$ cat config.mk
export PLATFORM = asap7
export DESIGN_NAME = alu_sll
export DESIGN_NICKNAME = d
export VERILOG_FILES = /design/src/rtl/alu_sll.sv
export SDC_FILE = /design/constraint.sdc
export NUM_CORES = 1
export LEC_CHECK = 0
export BUFFER_PORTS_ARGS = -buffer_cell BUFx3_ASAP7_75t_R
export CORE_ASPECT_RATIO = 0.5
export CORE_MARGIN = 2
export CORE_UTILIZATION = 59
export CORNER = TC
export DETAILED_ROUTE_END_ITERATION = 10
export GPL_TIMING_DRIVEN = 1
export PLACE_DENSITY = 0.89
export SLEW_MARGIN = 10
export SYNTH_ARGS = -nofsm -noshare
export SYNTH_HDL_FRONTEND = slang
export SYNTH_SLANG_ARGS = --single-unit
$ cat constraint.sdc
# times in ps, capacitances in fF
create_clock -name clk -period 790 [get_ports clk]
set_clock_uncertainty 15 [all_clocks]
set_input_delay 158 -clock clk [delete_from_list [all_inputs] [get_ports clk]]
set_output_delay 158 -clock clk [all_outputs]
set_load 0.5 [all_outputs]
$ cat src/rtl/alu_sll.sv
// alu_sll: RV32I shift-left-logical unit (SLL/SLLI) for the integer ALU.
//
// rd = rs1 << rs2[SHAMT_W-1:0]. Vacated LSBs are zero-filled, and bits shifted
// past the MSB are discarded. The shifter is an explicit log2 barrel. Stage k
// moves the word left by 2^k when shamt[k] is set. The result is registered
// and marked with a valid strobe.
//
// Optional build macro: ALU_SLL_PIPE_EN
//   undefined : stages 0..SHAMT_W-1 are combinational in front of the output
//               register, so latency is 1 cycle.
//   defined   : a register is placed after stage 2. It holds the partial
//               shift, the still-unused upper shamt bits and a valid bit.
//               Latency is 2 cycles, and throughput stays one per cycle.
//
// Valid semantics: in_valid marks rs1/rs2 as one operation on the posedge where
// it is sampled high. out_valid is high for exactly one cycle per accepted
// operation, at a fixed latency. There is no ready/backpressure, so the
// consumer must take rd whenever out_valid=1. rst has priority over in_valid,
// and it drops any operation still inside the unit.

module alu_sll #(
  parameter int XLEN    = 32,
  parameter int SHAMT_W = 5
) (
  input  logic            clk,
  input  logic            rst,
  input  logic            in_valid,
  input  logic [XLEN-1:0] rs1,
  input  logic [XLEN-1:0] rs2,
  output logic            out_valid,
  output logic [XLEN-1:0] rd
);

  // Number of barrel stages that sit in front of the optional pipeline cut.
  // Stages 0..SPLIT-1 form the front half, and SPLIT..SHAMT_W-1 the back half.
  localparam int SPLIT = 3;

  // Shift amount. The upper rs2 bits carry no meaning for SLL and are dropped.
  logic [SHAMT_W-1:0] shamt;
  logic               unused_rs2_hi;

  assign shamt         = rs2[SHAMT_W-1:0];
  assign unused_rs2_hi = ^rs2[XLEN-1:SHAMT_W];

  // Front half of the barrel: front[0] is rs1, and front[k+1] is the output of stage k.
  logic [XLEN-1:0] front [0:SPLIT];

  assign front[0] = rs1;

  for (genvar k = 0; k < SPLIT; k++) begin : g_front
    localparam int SH = 1 << k;
    assign front[k+1] = shamt[k] ? {front[k][XLEN-1-SH:0], {SH{1'b0}}}
                                 : front[k];
  end

  // Boundary between the halves. The back half reads only these signals.
  logic [XLEN-1:0]          mid_data;
  logic [SHAMT_W-1:SPLIT]   mid_hi;
  logic                     mid_valid;

`ifdef ALU_SLL_PIPE_EN
  // Pipeline cut after stage SPLIT-1: capture the partial shift, the remaining shamt bits and the valid bit.
  always_ff @(posedge clk) begin
    if (rst) begin
      mid_data  <= '0;
      mid_hi    <= '0;
      mid_valid <= 1'b0;
    end else begin
      mid_data  <= front[SPLIT];
      mid_hi    <= shamt[SHAMT_W-1:SPLIT];
      mid_valid <= in_valid;
    end
  end
`else
  // No cut: the back half follows the front half within the same cycle.
  assign mid_data  = front[SPLIT];
  assign mid_hi    = shamt[SHAMT_W-1:SPLIT];
  assign mid_valid = in_valid;
`endif

  // Back half of the barrel: back[SPLIT] is mid_data, and back[k+1] is the output of stage k.
  logic [XLEN-1:0] back [SPLIT:SHAMT_W];

  assign back[SPLIT] = mid_data;

  for (genvar k = SPLIT; k < SHAMT_W; k++) begin : g_back
    localparam int SH = 1 << k;
    assign back[k+1] = mid_hi[k] ? {back[k][XLEN-1-SH:0], {SH{1'b0}}}
                                 : back[k];
  end

  // Output register: load the result on a valid op; when idle, keep rd and drop the strobe.
  always_ff @(posedge clk) begin
    if (rst) begin
      out_valid <= 1'b0;
      rd        <= '0;
    end else begin
      out_valid <= mid_valid;
      if (mid_valid) begin
        rd <= back[SHAMT_W];
      end
    end
  end

endmodule

; ---- Yosys cells after proc, flatten, opt, wreduce, memory -nomap -nowiden
; Index checks and enable logic that the tools add are counted.
[totals]
register_bits = 33
input_bits = 67
mem_count = 0
mem_bits_rw = 0
romBits = 0
latch_bits = 0
[classes]
n_mux = 5
bitwise = 0
mul = 0
n_reduce_logical = 0
n_lt_le_gt_ge = 0
n_eq_ne = 0
n_div = 0
add_sub_neg = 0
shifts = 0
[ops]
columns = operator, count
row1 = $mux W32, 5

; ---- Longest topological paths before layout
; Gate-level depths: netlist of the first run.
[depth]
depth_word = 5
depth_mapped = 8
ltp_nobuf = 6

; ---- Worst setup path before layout of the first run
; OpenSTA, ideal clock, no wires.
[synth_timing]
kind = input -> register
startpoint = in rs2[2]
endpoint = reg rd[12]
setup_slack_ps = 410.1
t_arrival_ps = 345.0
required_ps = 755.0
path_stages = 7
setup_ps = 20.0
cell_sequence = BUFx3 NOR2x1 OA211x2 AO221x2 AND2x4 AO21x1 OAI22x1
[synth_via]
elab_chain_len = 3
[synth_rtl]
columns = item, line
row1 = start: declaration, 29  ; input logic [XLEN-1:0] rs2,
row2 = $mux W32, 52  ; assign front[k+1] = shamt[k] ? {front[k][XLEN-1-SH:0], {SH{1'b0}}}
row3 = $mux W32 (2 in a row), 88  ; assign back[k+1] = mid_hi[k] ? {back[k][XLEN-1-SH:0], {SH{1'b0}}}
row4 = end signal: assignment, 100  ; rd <= back[SHAMT_W];
row5 = end: declaration, 31  ; output logic [XLEN-1:0] rd
; Every way passes these cells.
; A chain may end at the register's enable or synchronous reset.

; ---- Worst setup path after layout of the first run
[layout_timing]
startpoint = in rs2[2]
endpoint = reg rd[26]
; Same word-level chain as after synthesis.

==> results of run 1 <==
-- routing by layer --
layer  track usage, %  routed length, um  part of all wire, %
M2               19.1                406                   37
M3               13.1                453                   41
M4               2.97                187                   17
M5               2.25                 49                  4.5
M6                  0                  0                    0
M7                  0                  0                    0
-- where the power goes --
group | leakage (uW) | total [uW] | internal [uW] | switching (uW)
clock | 0.000878 | 32.3 | 15.5 | 16.8
sequential | 0.00735 | 54.8 | 53.1 | 1.73
combinational | 0.0361 | 58.5 | 28.7 | 29.8
total | 0.0443 | 146 | 97.3 | 48.3
-- cell families (layout without fill, tap and decap cells) --
kind of cell | Yosys count | count (layout) | synth area share [%]
simple gates | 95 | 95 | 18.1
flops | 33 | 33 | 20.8
compound gates | 185 | 185 | 47.9
buf+inv | 107 | 154 | 13.1
-- sequential cells by signal (all words and copies together), names as in the netlist --
register,count
out_valid,1
rd,32
-- per-stage QoR --
step | util (%) | hold slack, ps | total power [uW] | std cells
detailed placement | 69.2 | 36.9 | 115 | 503
finish | 70.2 | 36.9 | 146 | 511
global route | 70.2 | 38.8 | 149 | 511
CTS | 70.2 | 37.0 | 145 | 511
floorplan | - | 35.2 | 102 | 420
global placement | 69.2 | 36.4 | 114 | 503
-- worst register-to-register path, stage delays in order (launching register included) --
cell and delay (ps):
DFFHQNx1 56, OA21x2 28, OA211x2 35, AOI21x1 12
-- cells in the final DEF (no fill, tap or decap) --
master	n
INVx1	72
DFFHQNx1	33
NAND2x1	43
AO221x1	3
INVx3	2
INVx2	1
OAI22x1	22
OA33x2	2
OR3x1	29
BUFx2	1
AND2x4	1
BUFx4f	1
AO21x1	27
OR2x2	6
AO211x2	2
AOI21x1	6
AO221x2	1
OA222x2	4
AO22x1	11
AND2x2	8
OR4x1	1
NOR2x1	6
OA22x2	3
AO32x1	8
AOI211x1	6
OA21x2	37
OAI21x1	6
BUFx3	72
AND3x1	1
OA211x2	47
BUFx4	5
-- worst paths after layout --
| check | start | slack [ps] | endpoint | cells after the start |
|---|---|---|---|---|
| max | rs2[2] | 344 | rd[26] | 7 |
| min | rd[1] | 37 | rd[1] | 1 |
| max reg2reg | rd[31] | 633 | rd[31] | 3 |
| min reg2reg | rd[1] | 37 | rd[1] | 1 |
-- final cells by class --
cell class / instances / area (um^2)
clock buffer: 7 / 0.700
clock inverter: 1 / 0.0729
fill: 422 / 22.0
inverter: 74 / 3.28
multi-input combinational: 280 / 30.5
sequential: 33 / 9.62
tap: 44 / 1.28
timing repair buffer: 72 / 6.30
==> impl_metrics.py, run 1 <==
metrics = {
    "outcome": {
        "status": "finished, final reports clean",
    },
    "logic_synthesis": {
        "syn-cell-area_um2": 46.2,
        "synth_top_cell_by_area": "DFFHQNx1",
        "synthCells": 420,
        "synth_area_leaders": "DFFHQNx1, OA211x2, OA21x2",
        "syn_area_per_cell_um2": 0.110,
        "ys_seq_area_share_pct": 20.8,
        "synth_top_area_share_pct": 20.8,
        "synthesis.nets": 487,
        "synth_ff_type": "DFFHQNx1",
        "synth_cell_types": 31,
        "ys_ff_latch": 33,
        "yosys_warnings": 1,
        "synth_commonest_cells": "INVx1, OA211x2, NAND2x1",
        "async_flop_share_pct": 0,
        "post-synth-top-count-cell": "INVx1",
    },
    "setup_path": {
        "path_cells": "BUFx3 > INVx1 > OA211x2 > OR3x1 > OA21x2 > OA222x2 > OAI22x1",
        "cp_max_fo": 27,
        "crit_required_ps": 814,
        "worstPathArrival_ps": 469,
        "end_kind": "register",
        "crit_type": "in2reg",
        "max_stage_delay_ps": 85,
        "crit_buf_inv": 2,
        "cp-start-kind": "input port",
        "cp_top_family": "compound AO/OA/AOI/OAI gates",
        "slowest_stage": "INVx1",
    },
    "cts": {
        "cts_setup_buffers": 0,
        "clk_latency_ps": 54,
        "cts_tree": "built",
        "cts.sinks": 33,
        "clockBufferDepth": 2,
        "ctsResizeCount": 0,
        "clk_pin_slew_ps": 21,
        "cts-htree-levels": 2,
        "clock-root-buffer": "BUFx4",
        "cts_made_buffers": 5,
        "hold_buffers": 0,
    },
    "hold_path": {
        "hp-class": "reg2reg",
    },
    "sta": {
        "setup_viol": 0,
        "layout_setup_ws_ps": 344,
        "post-route-period-util_pct": 56.4,
        "fmax_mhz": 2240,
        "finalSetupTns_ps": 0,
        "tightest_slew_ps": 245,
        "drv_slew": 0,
        "fin_crit_ps": 446,
        "hold_viol": 0,
        "rsz0062_at_grt": "false",
        "relSlewSlack_pct": 23.6,
    },
    "global_routing": {
        "first_global_vias": 3395,
        "grt_max_degree": 94,
        "track_usage_pct": 7.67,
        "overflow": 0,
        "grt_pass1_wl_um": 1690,
    },
    "pwr": {
        "cellLeakagePower_uw": 0.0443,
        "vdd_drop_max_mv": 1.21,
        "pwr_density_cell_nw_per_um2": 2810,
    },
    "place": {
        "io_buffers": 72,
        "place_area_um2": 51.0,
        "place_congestion": 0.596,
        "hpwlAfterDp_um": 883,
        "pre_cts_slack_ps": 294,
    },
    "job": {
        "cap_violations": 0,
    },
    "routing": {
        "vias": 4080,
        "wire_per_inst_um": 2.15,
        "wirelength_um": 1100,
        "drc_errors": 0,
        "drt_iter0_markers": 173,
        "dr.pass1.iters": 4,
        "ant_nets": 0,
        "viasPerCell": 7.98,
    },
    "floorplanning": {
        "io_pins": 100,
        "die_h_um": 10.3,
        "dieArea_um2": 169,
        "die_w_um": 16.5,
        "core-area_um2": 73.8,
        "initial_utilization_pct": 62.6,
        "rows": 22,
    },
    "layout": {
        "n_antenna_cell": 0,
        "fin_area_um2": 51.8,
        "drive_above_1_share_pct": 41.3,
        "synthToLayoutAreaGrowth_pct": 12.1,
        "fin_nets": 533,
    },
}
(Power assumes the default switching activity.)
==> run 2, diff against run 1 <==
- ABC_AREA: default -> 1
- CORE_UTILIZATION: 59 -> 51
- PLACE_DENSITY: 0.89 -> 0.8
- clock period: 790 -> 400 ps (I/O delays scaled with it)
==> run 2 against run 1 <==
- via count is 7.2% higher
- cell count up 20%
- critical path type unchanged
- critical endpoint is now rd[22]
- sequential cell count did not move
- highest routed layer unchanged
- core utilization down 11 points
==> impl_metrics.py, run 2 <==
metrics = {
    "logic_synthesis": {
        "ys_seq_area_share_pct": 17.3,
        "synth_cell_types": 28,
        "synthesis.nets": 575,
        "synth_commonest_cells": "OAI21x1, AOI21x1, INVx1",
        "synth_area_leaders": "OAI21x1, DFFHQNx1, AOI21x1",
        "post-synth-top-count-cell": "OAI21x1",
        "synthCells": 508,
        "synth_top_cell_by_area": "OAI21x1",
        "synth_top_area_share_pct": 18.8,
        "synth_ff_type": "DFFHQNx1",
        "yosys_warnings": 1,
        "ys_ff_latch": 33,
        "syn-cell-area_um2": 55.7,
        "syn_area_per_cell_um2": 0.110,
        "async_flop_share_pct": 0,
    },
    "setup_path": {
        "crit_buf_inv": 2,
        "r2r_slack_ps": 266,
        "worstPathArrival_ps": 315,
        "path_cells": "BUFx3 > BUFx6f > AND2x2 > OR3x1 > AOI21x1 > OAI21x1 > NAND3x1 > OAI21x1",
        "r2r_cells": 3,
        "crit_required_ps": 433,
        "r2r-start": "rd[3]",
        "cp_max_fo": 41,
        "max_stage_delay_ps": 44,
        "crit_path_frequent_cell": "OAI21x1",
        "crit_type": "in2reg",
        "cp-start-kind": "input port",
        "r2r_end": "rd[3]",
        "end_kind": "register",
        "slowest_stage": "BUFx6f",
        "cp_top_family": "simple AND/OR/NAND/NOR gates",
    },
    "floorplanning": {
        "initial_utilization_pct": 54.1,
        "dieArea_um2": 214,
        "die_w_um": 18.8,
        "io_pins": 100,
        "rows": 26,
        "die_h_um": 11.4,
        "core-area_um2": 103,
    },
    "hold_path": {
        "hold_start": "rst",
        "hold_end": "rd[20]",
        "hp-class": "in2reg",
        "min_path_cells": 2,
    },
    "cts": {
        "cts-htree-levels": 2,
        "cts_tree": "built",
        "clk_latency_ps": 55,
        "clockBufferDepth": 2,
        "cts_made_buffers": 5,
        "cts.sinks": 33,
        "clk_pin_slew_ps": 21,
        "ctsResizeCount": 0,
        "clock-root-buffer": "BUFx4",
        "hold_buffers": 0,
        "cts_setup_buffers": 0,
    },
    "layout": {
        "fillers": 594,
        "largest_reg_flops": 32,
        "fin_nets": 629,
        "fin_area_um2": 61.4,
        "drive_above_1_share_pct": 26.8,
        "layout_commonest_cell": "OAI21x1",
        "synthToLayoutAreaGrowth_pct": 10.1,
        "n_antenna_cell": 0,
        "top_regs": "rd x32, out_valid x1",
        "top_register": "rd",
        "layout_common_cells": "OAI21x1, BUFx3, AOI21x1",
    },
    "global_routing": {
        "grt_pass1_wl_um": 1940,
        "grt_max_degree": 42,
        "track_usage_pct": 7.05,
        "first_global_vias": 3909,
        "overflow": 0,
    },
    "job": {
        "cap_violations": 0,
    },
    "routing": {
        "wl_m3_um": 491,
        "wirelength_um": 1200,
        "dr.pass1.iters": 4,
        "drc_errors": 0,
        "viasPerCell": 7.11,
        "ant_nets": 0,
        "route.m4.wl_um": 162,
        "drt-m2-wl_um": 506,
        "wire_per_inst_um": 1.96,
        "vias": 4372,
        "drt_iter0_markers": 58,
    },
    "sta": {
        "tightest_slew_ps": 133,
        "hold_viol": 0,
        "fmax_mhz": 3550,
        "relSlewSlack_pct": 58.4,
        "setup_viol": 0,
        "finalSetupTns_ps": 0,
        "fin_crit_ps": 282,
        "drv_slew": 0,
        "post-route-period-util_pct": 70.5,
        "rsz0062_at_grt": "false",
    },
    "place": {
        "io_buffers": 72,
        "place_congestion": 0.552,
        "hpwlAfterDp_um": 1020,
        "place_area_um2": 60.6,
    },
    "outcome": {
        "status": "finished, final reports clean",
    },
    "pwr": {
        "cellLeakagePower_uw": 0.0525,
        "vdd_drop_max_mv": 1.86,
        "pwr_density_cell_nw_per_um2": 4810,
    },
}
-- run 2: cell type report --
type / instances / area, um^2 / share of cell area [%]
Multi-Input combinational cell: 365 / 38.6 / 62.9
Sequential cell: 33 / 9.62 / 15.7
Timing Repair Buffer: 86 / 7.70 / 12.5
Inverter: 71 / 3.16 / 5.16
Tap cell: 52 / 1.52 / 2.47
Clock buffer: 7 / 0.700 / 1.14
Clock inverter: 1 / 0.0729 / 0.119
-- run 2: how the worst max path moves through the flow --
| stage | start | endpoint | slack (ps) | cells past startpoint |
|---|---|---|---|---|
| floorplan | rs2[1] | rd[26] | 129 | 9 |
| global placement | rs2[0] | rd[31] | 59 | 9 |
| detailed placement | rs2[0] | rd[26] | 59 | 9 |
| CTS | rs2[0] | rd[26] | 120 | 9 |
| global route | rs2[0] | rd[31] | 109 | 9 |
| finish | rs2[0] | rd[22] | 118 | 8 |
-- run 2: report_power, final --
| part | total [uW] | leakage, uW | switching [uW] | internal, uW |
|---|---|---|---|---|
| Combinational | 124 | 0.0443 | 76.0 | 48.2 |
| Sequential | 106 | 0.00732 | 2.69 | 104 |
| Clock | 64.7 | 0.000878 | 34.1 | 30.6 |
-- run 2: worst reg2reg max path: cells and delay by family, from the launching register on --
family | cells | stage delay (ps)
AND/OR/NAND/NOR | 2 | 33
flip-flops | 1 | 59
AO/OA/AOI/OAI | 1 | 18
-- run 2: through the flow --
| stage | cells | hold WS [ps] | utilization (%) | total power, uW | setup WS [ps] |
|---|---|---|---|---|---|
| after floorplan | 508 | 48.4 | - | 214 | 129 |
| after global placement | 607 | 50.4 | 58.8 | 234 | 58.6 |
| after detailed placement | 607 | 50.7 | 58.8 | 235 | 59.3 |
| after CTS | 615 | 45.0 | 59.5 | 296 | 120 |
| after global routing | 615 | 47.2 | 59.5 | 305 | 109 |
| final | 615 | 46.9 | 59.5 | 295 | 118 |
-- run 2: cells by family (layout without fill, tap and decap cells) --
family / count (synthesis) / count (layout) / share of synthesized area [%]
buffers and inverters: 110 / 165 / 13.5
and+or+nand+nor: 154 / 154 / 25.8
DFF: 33 / 33 / 17.3
AOI/OAI and AO/OA: 211 / 211 / 43.5
-- run 2: layer usage --
metal  track usage (%)  vias to the layer above  part of all wire, %
M4                2.45                       36                   13
M7                   0                        -                    0
M3                11.8                      288                   41
M2                18.2                     2266                   42
M5                1.79                        0                  3.7
M6                   0                        0                    0
M1                   -                     1782                    -
==> run 3, diff against run 2 <==
- ABC_AREA: 1 -> 0
- CORE_UTILIZATION: 51 -> 54
- PLACE_DENSITY: 0.8 -> 0.82
- clock period: 400 -> 270 ps (I/O delays scaled with it)
==> run 3 against run 2 <==
- sequential cell count is the same
- clock-buffer cell count did not move
- first-iteration DRC count up 130%
- die area fell by 16%
- hold slack lost 41 ps
- largest power group unchanged
==> impl_metrics.py, run 3 (synthesis gave the netlist of run 1 again) <==
metrics = {
    "layout": {
        "n_antenna_cell": 0,
        "layout_common_cells": "BUFx3, INVx1, OA211x2",
        "layout_commonest_cell": "BUFx3",
        "top_register": "rd",
        "seqCellArea_um2": 9.62,
        "largest_reg_flops": 32,
        "multi_input_comb_area_um2": 30.6,
        "synthToLayoutAreaGrowth_pct": 23.9,
        "fillers": 474,
        "finalCoreUtilization_pct": 70.8,
        "drive_above_1_share_pct": 47.8,
        "top_regs": "rd x32, out_valid x1",
        "fin_nets": 587,
    },
    "global_routing": {
        "grt_max_degree": 24,
        "track_usage_pct": 7.74,
        "overflow": 0,
        "grt_pass1_wl_um": 1850,
        "first_global_vias": 3768,
    },
    "pwr": {
        "p_clk_share_pct": 20.8,
        "comb_power_share_pct": 43.5,
        "p_sw_uw": 146,
        "vdd_drop_max_mv": 3.93,
        "intPower_uw": 303,
        "cellLeakagePower_uw": 0.0514,
        "pwr_density_cell_nw_per_um2": 7850,
        "switching_share_pct": 32.6,
        "seqPwrFrac_pct": 35.7,
    },
    "sta": {
        "setup_viol": 0,
        "fmax_mhz": 3990,
        "post-route-period-util_pct": 92.8,
        "finalSetupTns_ps": 0,
        "drv_slew": 0,
        "fin_crit_ps": 251,
        "holdWs_ps": 5.57,
        "rsz0062_at_grt": "false",
        "relSlewSlack_pct": 71.7,
        "hold_viol": 0,
        "tightest_slew_ps": 90.4,
    },
    "routing": {
        "drt_iter0_markers": 134,
        "wire_per_inst_um": 2.10,
        "wirelength_um": 1190,
        "viasPerCell": 7.58,
        "dr.pass1.iters": 4,
        "drc_errors": 0,
        "vias": 4296,
        "ant_nets": 0,
    },
    "setup_path": {
        "cp_max_fo": 12,
        "slowest_stage": "OA211x2",
        "worstPathArrival_ps": 277,
        "crit_type": "in2reg",
        "crit_required_ps": 296,
        "path_cells": "BUFx3 > BUFx6f > NAND2x1 > OA211x2 > OR3x1 > OA211x2 > AOI211x1 > OR3x1",
        "end_kind": "register",
        "cp-start-kind": "input port",
        "max_stage_delay_ps": 38,
    },
    "floorplanning": {
        "core-area_um2": 80.8,
        "initial_utilization_pct": 57.2,
        "die_h_um": 10.5,
        "rows": 23,
        "dieArea_um2": 180,
        "die_w_um": 17.1,
        "io_pins": 100,
    },
    "job": {
        "cap_violations": 0,
    },
    "cts": {
        "clk_pin_slew_ps": 21,
        "cts_tree": "built",
        "ctsResizeCount": 0,
        "cts-htree-levels": 2,
        "clock-root-buffer": "BUFx4",
        "clockBufferDepth": 2,
        "hold_buffers": 0,
        "clk_latency_ps": 53,
        "cts_made_buffers": 5,
        "cts.sinks": 33,
        "cts_setup_buffers": 0,
    },
    "place": {
        "io_buffers": 72,
        "place_congestion": 0.598,
        "hpwlAfterDp_um": 1010,
    },
    "hold_path": {
        "hp-class": "in2reg",
    },
    "outcome": {
        "status": "finished, final reports clean",
    },
}
[run 3: critical path, delay by kind of cell]
kind / cells / cell delay [ps]
simple gates: 3 / 66
compound gates: 3 / 93
buf+inv: 2 / 60
[run 3: final cells by class]
class                           instances  area share, %
Sequential cell                        33           16.8
Multi-Input combinational cell        280           53.5
Clock buffer                            7           1.22
Tap cell                               46           2.34
Clock inverter                          1          0.127
Inverter                               74           5.76
Timing Repair Buffer                  126           20.3
[run 3: worst paths after layout]
check,cells past startpoint,start,to,slack (ps)
worst max-delay path,8,rs2[1],rd[24],19
worst min-delay path,2,rst,rd[31],6
worst max register to register,3,rd[31],rd[31],111
worst min register to register,1,rd[2],rd[2],37
[run 3: power groups by stage]
stage | clock [uW] | sequential, uW | combinational (uW)
6_report | 93.5 | 160 | 195
5_1_grt | 98.4 | 161 | 203
4_1_cts | 93.5 | 161 | 194
3_5_place_dp | 0 | 166 | 194
3_3_place_gp | 0 | 166 | 193
2_1_floorplan | 0 | 165 | 135
[run 3: per-layer routing]
metal | vias up | GRT usage, % | routed length (um)
M1 | 1702 | - | -
M2 | 2183 | 19.5 | 461
M3 | 369 | 13.3 | 490
M4 | 42 | 2.73 | 188
M5 | 0 | 2.13 | 48
M6 | 0 | 0 | 0
M7 | - | 0 | 0
[run 3: stage by stage]
stage	total power [uW]	std cells	area, um^2	worst slack, ps
finish	449	567	57.2	19.3
global placement	359	559	56.5	-36.5
global route	462	567	57.2	16.7
CTS	448	567	57.2	23.4
detailed placement	361	559	56.5	-37.6
floorplan	300	420	46.3	-0.993
